### src/rtl/spi_master_pkg.sv
// Shared types and width helpers for the SPI master and its clock divider.
// Pure declarations: no logic, no latency, no flow control.
package spi_pkg;

  typedef enum logic [2:0] {
    IDLE,
    SETUP,
    HIGH,
    LOW,
    END
  } state_t;

  localparam int DEFAULT_BITS = 8;

  // Width of a counter that must be able to hold the value n.
  function automatic int cnt_w(input int n);
    return $clog2(n + 1);
  endfunction

endpackage

### src/rtl/spi_master_if.sv
// Parallel-side handshake plus SPI pin bundle between on-chip logic and the master.
// Wiring only; the master owns all timing and ignores start while busy.
interface spi_master_if
  import spi_pkg::*;
#(
  parameter int BITS = DEFAULT_BITS
);

  logic            start;
  logic [BITS-1:0] tx_data;
  logic [BITS-1:0] rx_data;
  logic            busy;
  logic            done;
  logic            sclk;
  logic            ss_n;
  logic            mosi;
  logic            miso;

  modport master (
    input  start, tx_data, miso,
    output rx_data, busy, done, sclk, ss_n, mosi
  );

  modport slave (
    output start, tx_data, miso,
    input  rx_data, busy, done, sclk, ss_n, mosi
  );

endinterface

### src/rtl/spi_master_clk_div.sv
// Half-period tick generator: tick is high on every CLK_DIV-th enabled cycle.
// Combinational tick from a registered count; counter parks at 0 while en is low.
module spi_clk_div
  import spi_pkg::*;
#(
  parameter int CLK_DIV = 2
) (
  input  logic clk,
  input  logic rst,
  input  logic en,
  output logic tick
);

  localparam int            CW   = cnt_w(CLK_DIV);
  localparam logic [CW-1:0] LAST = CW'(CLK_DIV - 1);

  logic [CW-1:0] r_cnt;

  assign tick = en && (r_cnt == LAST);

  always_ff @(posedge clk) begin
    if (rst || !en || tick) begin
      r_cnt <= '0;
    end else begin
      r_cnt <= r_cnt + CW'(1);
    end
  end

endmodule

### src/rtl/spi_master.sv
// Mode-0 SPI master, one BITS-wide full-duplex word per start; SPI_MASTER_LSB_FIRST_EN selects LSB-first.
// Word takes CLK_DIV*(2*BITS+1)+1 cycles to done; start is accepted only while busy is low, never queued.
module spi_master
  import spi_pkg::*;
#(
  parameter int BITS    = DEFAULT_BITS,
  parameter int CLK_DIV = 2
) (
  input  logic         clk,
  input  logic         rst,
  spi_master_if.master bus
);

  localparam int            BW     = cnt_w(BITS);
  localparam logic [BW-1:0] BITS_L = BW'(BITS);

  state_t          r_state, w_state_nxt;
  logic [BITS-1:0] r_tx_sr, w_tx_sr_nxt;
  logic [BITS-1:0] r_rx_sr, w_rx_sr_nxt;
  logic [BITS-1:0] r_rx_data, w_rx_data_nxt;
  logic [BW-1:0]   r_bit_cnt, w_bit_cnt_nxt;
  logic            r_sclk, w_sclk_nxt;
  logic            r_ss_n, w_ss_n_nxt;
  logic            r_busy, w_busy_nxt;
  logic            r_done, w_done_nxt;
  logic            w_en, w_tick, w_mosi;
  logic [BITS-1:0] w_tx_shift, w_rx_shift;

  assign w_en = (r_state == SETUP) || (r_state == HIGH) || (r_state == LOW);

  spi_clk_div #(.CLK_DIV(CLK_DIV)) u_clk_div (
    .clk  (clk),
    .rst  (rst),
    .en   (w_en),
    .tick (w_tick)
  );

  // mosi is the outgoing end of the tx shift register, so it is a plain flop output.
`ifdef SPI_MASTER_LSB_FIRST_EN
  assign w_mosi     = r_tx_sr[0];
  assign w_tx_shift = {1'b0, r_tx_sr[BITS-1:1]};
  assign w_rx_shift = {bus.miso, r_rx_sr[BITS-1:1]};
`else
  assign w_mosi     = r_tx_sr[BITS-1];
  assign w_tx_shift = {r_tx_sr[BITS-2:0], 1'b0};
  assign w_rx_shift = {r_rx_sr[BITS-2:0], bus.miso};
`endif

  always_comb begin
    w_state_nxt   = r_state;
    w_tx_sr_nxt   = r_tx_sr;
    w_rx_sr_nxt   = r_rx_sr;
    w_rx_data_nxt = r_rx_data;
    w_bit_cnt_nxt = r_bit_cnt;
    w_sclk_nxt    = r_sclk;
    w_ss_n_nxt    = r_ss_n;
    w_busy_nxt    = r_busy;
    w_done_nxt    = 1'b0;
    unique case (r_state)
      IDLE, END: begin
        w_state_nxt = IDLE;
        if (bus.start) begin
          w_state_nxt   = SETUP;
          w_tx_sr_nxt   = bus.tx_data;
          w_rx_sr_nxt   = '0;
          w_bit_cnt_nxt = '0;
          w_ss_n_nxt    = 1'b0;
          w_busy_nxt    = 1'b1;
        end
      end
      SETUP: begin
        if (w_tick) begin
          w_state_nxt   = HIGH;
          w_sclk_nxt    = 1'b1;
          w_rx_sr_nxt   = w_rx_shift;
          w_bit_cnt_nxt = r_bit_cnt + BW'(1);
        end
      end
      HIGH: begin
        if (w_tick) begin
          w_state_nxt = LOW;
          w_sclk_nxt  = 1'b0;
          w_tx_sr_nxt = w_tx_shift;
        end
      end
      LOW: begin
        if (w_tick) begin
          if (r_bit_cnt < BITS_L) begin
            w_state_nxt   = HIGH;
            w_sclk_nxt    = 1'b1;
            w_rx_sr_nxt   = w_rx_shift;
            w_bit_cnt_nxt = r_bit_cnt + BW'(1);
          end else begin
            w_state_nxt   = END;
            w_tx_sr_nxt   = '0;
            w_ss_n_nxt    = 1'b1;
            w_busy_nxt    = 1'b0;
            w_done_nxt    = 1'b1;
            w_rx_data_nxt = r_rx_sr;
          end
        end
      end
      default: w_state_nxt = IDLE;
    endcase
  end

  always_ff @(posedge clk) begin
    if (rst) begin
      r_state   <= IDLE;
      r_tx_sr   <= '0;
      r_rx_sr   <= '0;
      r_bit_cnt <= '0;
      r_sclk    <= 1'b0;
      r_ss_n    <= 1'b1;
      r_busy    <= 1'b0;
      r_done    <= 1'b0;
      // An aborted transfer keeps the last good word; a reset seen while idle clears it.
      if (!w_en) begin
        r_rx_data <= '0;
      end
    end else begin
      r_state   <= w_state_nxt;
      r_tx_sr   <= w_tx_sr_nxt;
      r_rx_sr   <= w_rx_sr_nxt;
      r_rx_data <= w_rx_data_nxt;
      r_bit_cnt <= w_bit_cnt_nxt;
      r_sclk    <= w_sclk_nxt;
      r_ss_n    <= w_ss_n_nxt;
      r_busy    <= w_busy_nxt;
      r_done    <= w_done_nxt;
    end
  end

  assign bus.rx_data = r_rx_data;
  assign bus.busy    = r_busy;
  assign bus.done    = r_done;
  assign bus.sclk    = r_sclk;
  assign bus.ss_n    = r_ss_n;
  assign bus.mosi    = w_mosi;

endmodule

### src/flat_wrapper.sv
// flat-port wrapper written by rule: the top's interface ports become plain ports
module spi_master_flat import spi_pkg::*;
#(
  parameter int BITS    = DEFAULT_BITS,
  parameter int CLK_DIV = 2
)
  (clk, rst, bus_start, bus_tx_data, bus_miso, bus_rx_data, bus_busy, bus_done, bus_sclk, bus_ss_n, bus_mosi);
  spi_master_if #(.BITS(BITS)) bus_i ();
  input  logic clk;
  input  logic rst;
  input wire logic [$bits(bus_i.start)-1:0] bus_start;
  input wire logic [$bits(bus_i.tx_data)-1:0] bus_tx_data;
  input wire logic [$bits(bus_i.miso)-1:0] bus_miso;
  output wire logic [$bits(bus_i.rx_data)-1:0] bus_rx_data;
  output wire logic [$bits(bus_i.busy)-1:0] bus_busy;
  output wire logic [$bits(bus_i.done)-1:0] bus_done;
  output wire logic [$bits(bus_i.sclk)-1:0] bus_sclk;
  output wire logic [$bits(bus_i.ss_n)-1:0] bus_ss_n;
  output wire logic [$bits(bus_i.mosi)-1:0] bus_mosi;
  assign bus_i.start = bus_start;
  assign bus_i.tx_data = bus_tx_data;
  assign bus_i.miso = bus_miso;
  assign bus_rx_data = bus_i.rx_data;
  assign bus_busy = bus_i.busy;
  assign bus_done = bus_i.done;
  assign bus_sclk = bus_i.sclk;
  assign bus_ss_n = bus_i.ss_n;
  assign bus_mosi = bus_i.mosi;
  spi_master #(.BITS(BITS), .CLK_DIV(CLK_DIV)) u_core (.clk(clk), .rst(rst), .bus(bus_i));
endmodule
### config.mk
export PLATFORM = asap7
export DESIGN_NAME = spi_master_flat
export DESIGN_NICKNAME = d
export VERILOG_FILES = /design/src/rtl/spi_master_pkg.sv /design/src/rtl/spi_master_if.sv /design/src/rtl/spi_master_clk_div.sv /design/src/rtl/spi_master.sv /design/src/flat_wrapper.sv
export SDC_FILE = /design/constraint.sdc
export NUM_CORES = 1
export LEC_CHECK = 0
export BUFFER_PORTS_ARGS = -buffer_cell BUFx4_ASAP7_75t_R
export CAP_MARGIN = 20
export CORE_ASPECT_RATIO = 1.4
export CORE_MARGIN = 0.5
export CORE_UTILIZATION = 52
export CORNER = TC
export DETAILED_ROUTE_END_ITERATION = 10
export PLACE_DENSITY = 0.82
export SYNTH_ARGS = -nofsm -noshare
export SYNTH_HDL_FRONTEND = slang
export SYNTH_HIERARCHICAL = 1
export SYNTH_MINIMUM_KEEP_SIZE = 0
export SYNTH_SLANG_ARGS = --single-unit
### constraint.sdc
# times in ps, capacitances in fF
create_clock -name clk -period 310 [get_ports clk]
set_clock_uncertainty 15 [all_clocks]
set_input_delay 15.5 -clock clk [delete_from_list [all_inputs] [get_ports clk]]
set_output_delay 15.5 -clock clk [all_outputs]
set_load 0.5 [all_outputs]
==> results of run 1 <==
## placed cells by master (no fill, tap or decap), types with 2 or more instances in the layout
cell / n
AND2x2: 3
AND3x1: 7
AND4x1: 17
AO21x1: 23
AO22x1: 3
BUFx2: 19
BUFx3: 5
BUFx4: 24
DFFHQNx1: 37
INVx1: 31
INVx2: 2
INVx3: 2
NAND2x1: 2
NOR2x1: 12
NOR2x2: 2
OA211x2: 10
OA21x2: 4
OAI22x1: 9
OR2x2: 3
OR3x1: 11
## final cells by class
cell class / count / area share (%)
Clock buffer: 7 / 1.815
Clock inverter: 1 / 0.2388
Inverter: 34 / 5.062
Multi-Input combinational cell: 115 / 39.26
Sequential cell: 37 / 35.34
Tap cell: 60 / 5.731
Timing Repair Buffer: 42 / 12.56
## flip-flops by register name (all words and copies together), names as in the netlist
| signal | flops |
|---|---|
| u_core/bus.done | 1 |
| u_core/r_bit_cnt | 4 |
| u_core/bus.sclk | 1 |
| u_core/r_rx_sr | 8 |
| u_core/bus.busy | 1 |
| u_core/bus.ss_n | 1 |
| u_core/bus.rx_data | 8 |
| u_core/r_tx_sr | 8 |
| u_core/u_clk_div/r_cnt | 2 |
| u_core/r_state | 3 |
## cells by family (layout without fill, tap and decap cells)
logic type / after synthesis / in the layout / synth area share [%]
AND/OR/NAND/NOR: 62 / 62 / 23.00
AO/OA/AOI/OAI: 53 / 53 / 23.11
buffers and inverters: 48 / 84 / 11.56
flip-flops: 37 / 37 / 42.33
## worst paths after layout
path,start,to,slack (ps),cells after the start
worst min register to register,u_core/r_rx_sr[0],u_core/bus.rx_data[0],34,1
worst max-delay path,u_core/r_state[0],u_core/r_tx_sr[1],9,7
worst max register to register,u_core/r_state[0],u_core/r_tx_sr[1],9,7
worst min-delay path,rst,u_core/u_clk_div/r_cnt[0],3,4
## per-layer routing
layer  global-route usage (%)  up-vias  wire, um
M7                          0        -         0
M6                          0        0         0
M5                      2.902        0        11
M4                      2.903       16        26
M3                      18.57       88       225
M2                      16.52      962       152
M1                          -      759         -
## power breakdown
part	switching (mW)	internal (mW)	leakage, nW
Sequential	0.00217	0.146	8.18
Combinational	0.0194	0.0205	18.4
Clock	0.0471	0.0268	0.622
Total	0.0687	0.193	27.2
## worst register-to-register path: cells and delay by family (launching register included)
kind            cells  stage delay [ps]
simple gates        5              129
compound gates      2               86
flops               1               61
## stage by stage
stage / cell area [um^2] / instances / hold WS, ps / worst slack, ps / utilization (%)
after floorplan: 25.79 / 200 / 8.131 / 1.981 / -
after global placement: 28.96 / 275 / 37.82 / 13.52 / 61.30
after detailed placement: 28.96 / 275 / 37.82 / 11.96 / 61.30
after CTS: 30.46 / 295 / 2.134 / 12.88 / 64.48
after global routing: 30.53 / 296 / 1.273 / 0.6838 / 64.63
final: 30.53 / 296 / 3.454 / 9.395 / 64.63
## what timing repair did
| item | 4_1_cts | 5_1_grt |
|---|---|---|
| hold buffers | 12 | 1 |
| hold endpoints to repair | 16 | 1 |
| setup buffers | 0 | 0 |
==> flow_summary.toml, run 1 <==
[clock_network]
cts_resized = 0
cts_tree = "done"
cts_made_buffers = 5
cts_sinks = 37
cts-root-buf = "BUFx2"
clkLatencyLatePin_ps = 53
clock_path_buffers = 2
clk_pin_slew_ps = 35
ctsHtreeMaxLevel = 2

[power]
power_leakage_nw = 27.23
max-vdd-ir-drop_uv = 4304
power.density_nw_per_um2 = 8569
power_uw = 261.6

[synthesis]
synth_cell_types = 27
netlist.area_leader.share_pct = 42.33
seq_area_frac_synth_pct = 42.33
ys_ff_latch = 37
yosys-top-cells-count = "DFFHQNx1 (37), INVx1 (31), AO21x1 (23), AND4x1 (17), NOR2x1 (14)"
yosys-top-cells-area = "DFFHQNx1 (42%), AO21x1 (7.9%), AND4x1 (6.8%)"
ys.flop_type = "DFFHQNx1"
postSynth.asyncResetShare_pct = 0
synthesis.area_um2 = 25.49
syn_avg_cell_area_um2 = 0.1274
syn_nets = 212
synth_most_common_cell = "DFFHQNx1"
synthCells = 200
yosys_warnings = 34
netlist.top_cell.by_area = "DFFHQNx1"

[detailed_routing]
first_pass_iters = 2
ant_nets = 0
routedWlPerCell_um = 1.402
vias_per_cell = 6.166
drt_iter0_drc = 20
drc_errors = 0
routed_wirelength_um = 415
vias = 1825

[global_route]
grt_overflow = 0
gr-usage-all-layers_pct = 8.446
grt_pass1_wl_um = 705
grt_pass1_vias = 1773
grt_start_max_net_pins = 21

[critical_path]
worstSetupStartpointType = "flop"
crit_type = "flop to flop"
crit_path_max_fanout = 9
worstPathArrival_ps = 328
slowest_delay_ps = 61
cp.required_ps = 337
crit_chain = "AND2x2 > NOR2x2 > AND3x4 > AND2x4 > OA211x2 > NOR2x2 > OA211x2"
cpMaxStageDelayCell = "DFFHQNx1"
cp_top_family = "simple AND/OR/NAND/NOR gates"
crit_buf_inv = 0
end_kind = "flop"

[finish]
drive_gt1_share_pct = 33.47
area_growth_pct = 19.79
multiInputGateArea_um2 = 11.98
antennaDiodeCount = 0
nNetsFinal = 247
ff_latch_area_um2 = 10.79
fillCellCount = 256

[min_path]
hold_class = "primary input to flop"

[die]
fp.dieH_um = 9.282
die_area_um2 = 64.19
ios = 25
die_width_um = 6.916
num_rows = 30
initial_core_util_pct = 53.95
core-area_um2 = 47.24

[status]
status = "completed"

[timing]
fin_crit_sh_pct = 96.97
rsz0062_at_grt = "false"
setup_viol = 0
hold_viol = 0
timing.fmax_mhz = 3327
slew_headroom_pct = 71.38
setup_tns_ps = 0
drv_slew = 0
period_needed_ps = 300.6
worst_pin_slew_ps = 91.58

[flow_run]
cap_violations = 0

[place]
dp_hpwl_um = 297.7
port_buffers = 24
place.gp.congestion = 0.4948
No activity file was read; power rests on OpenSTA's default activity.
==> run 2, diff against run 1 <==
- clock period: 310 -> 260 ps (I/O delays scaled with it)
==> flow_summary.toml, run 2 (synthesis gave the netlist of run 1 again) <==
[status]
status = "complete, but fails checks"
violations = "setup timing"

[die]
die_area_um2 = 64.19
fp.dieH_um = 9.282
core-area_um2 = 47.24
initial_core_util_pct = 53.95
num_rows = 30
ios = 25
die_width_um = 6.916

[power]
power_uw = 330.8
power_leakage_nw = 29.85
power.density_nw_per_um2 = 10360
max-vdd-ir-drop_uv = 6448

[timing]
worst_pin_slew_ps = 87.72
rsz0062_at_grt = "true"
hold_viol = 0
setup_viol = 29
worst_slack_ps = -19.26
fin_crit_sh_pct = 107.4
slew_headroom_pct = 72.59
timing.fmax_mhz = 3581
period_needed_ps = 279.3
drv_slew = 0

[detailed_routing]
first_pass_iters = 4
drc_errors = 0
drt_iter0_drc = 43
wl_m2_um = 143
routed_wirelength_um = 431
routedWlPerCell_um = 1.404
wl_m3_um = 249
ant_nets = 0
vias = 1845
vias_per_cell = 6.010
wl_m4_um = 29

[finish]
layout_common_cells = "DFFHQNx1 (37), INVx1 (30), BUFx4 (24)"
area_growth_pct = 25.29
drive_gt1_share_pct = 37.25
final_core_util_pct = 67.59
nNetsFinal = 258
layout_commonest_cell = "DFFHQNx1"
antennaDiodeCount = 0

[clock_network]
clkLatencyLatePin_ps = 53
cts_sinks = 37
cts_made_buffers = 5
clk_pin_slew_ps = 37
ctsHtreeMaxLevel = 2
clock_path_buffers = 2
cts_tree = "done"
cts-root-buf = "BUFx2"

[place]
dp_hpwl_um = 317.6
port_buffers = 24
place.gp.congestion = 0.5341

[critical_path]
crit_path_max_fanout = 5
worstPathArrival_ps = 315
crit_type = "flop to flop"
crit_chain = "AND2x4 > NOR2x2 > AND3x4 > AND2x4 > OA211x2 > OR3x1 > OA211x2"
worstSetupStartpointType = "flop"
end_kind = "flop"
rr_startpoint = "u_core/r_state[0]"
slowest_delay_ps = 62
r2r-end = "u_core/r_tx_sr[2]"
cp.required_ps = 295
cpMaxStageDelayCell = "DFFHQNx1"
r2r_slack_ps = -19
r2r_cells = 7

[min_path]
min_to = "u_core/r_rx_sr[7]"
min_path_cells = 4
worst_hold_startpoint = "rst"
hold_class = "primary input to flop"

[global_route]
grt_start_max_net_pins = 19
grt_pass1_wl_um = 750
gr-usage-all-layers_pct = 8.982
grt_pass1_vias = 1844
grt_overflow = 0

[flow_run]
cap_violations = 0
run 2: cell type report:
type                    instances  area, um^2
fillers                       234       15.31
multi-input cells             116       12.26
flip-flops and latches         37       10.79
repair buffers                 52       4.768
well taps                      60       1.750
inverters                      34       1.575
clock buffers                   7      0.6853
clock inverters                 1      0.1021
run 2: repair_timing:
| action | in CTS | in global routing |
|---|---|---|
| setup buffers | 0 | 0 |
| pin swaps | 9 | 6 |
| endpoints found under the setup margin | 31 | 31 |
| cloned | 1 | 0 |
| hold endpoints to repair | 19 | 0 |
| hold buffers | 13 | 0 |
| resized for setup | 2 | 1 |
run 2: per-stage QoR:
step | TNS [ps] | cell area, um^2 | hold slack, ps | setup slack (ps) | cells
floorplan | -1091 | 25.86 | 5.627 | -46.02 | 200
global placement | -357.3 | 29.96 | 37.73 | -21.50 | 285
detailed placement | -422.7 | 29.96 | 37.71 | -23.82 | 285
CTS | -379.3 | 31.92 | 5.456 | -18.88 | 307
global route | -598.9 | 31.93 | 4.087 | -26.48 | 307
finish | -394.4 | 31.93 | 5.666 | -19.26 | 307
run 2: power by group:
part	internal [mW]	switching (mW)	total [mW]
registers	0.174	0.00268	0.176
clock network	0.0451	0.0572	0.102
logic	0.0279	0.0244	0.0523
total	0.246	0.0843	0.331
run 2: layer usage:
layer	vias up	part of all wire [%]	GRT usage, %
M6	0	0	0
M5	0	2.1	2.309
M1	784	-	-
M4	12	6.7	2.710
M2	969	33	16.77
M3	80	58	21.26
M7	-	0	0
run 2: worst max-delay path, delay by kind of cell, from the launching register on:
kind,cells,cell delay (ps)
AND/OR/NAND/NOR,5,117
AO/OA/AOI/OAI,2,81
flip-flops,1,62
run 2: worst max-delay path by stage:
stage                      start           endpoint  slack [ps]  cells past startpoint
3_5_place_dp   u_core/r_state[1]  u_core/r_rx_sr[7]         -24                      7
5_1_grt        u_core/r_state[0]  u_core/r_tx_sr[2]         -26                      7
4_1_cts        u_core/r_state[1]  u_core/r_tx_sr[6]         -19                      7
3_3_place_gp   u_core/r_state[1]  u_core/r_rx_sr[7]         -21                      7
6_report       u_core/r_state[0]  u_core/r_tx_sr[2]         -19                      7
2_1_floorplan  u_core/r_state[2]  u_core/r_tx_sr[1]         -46                      9
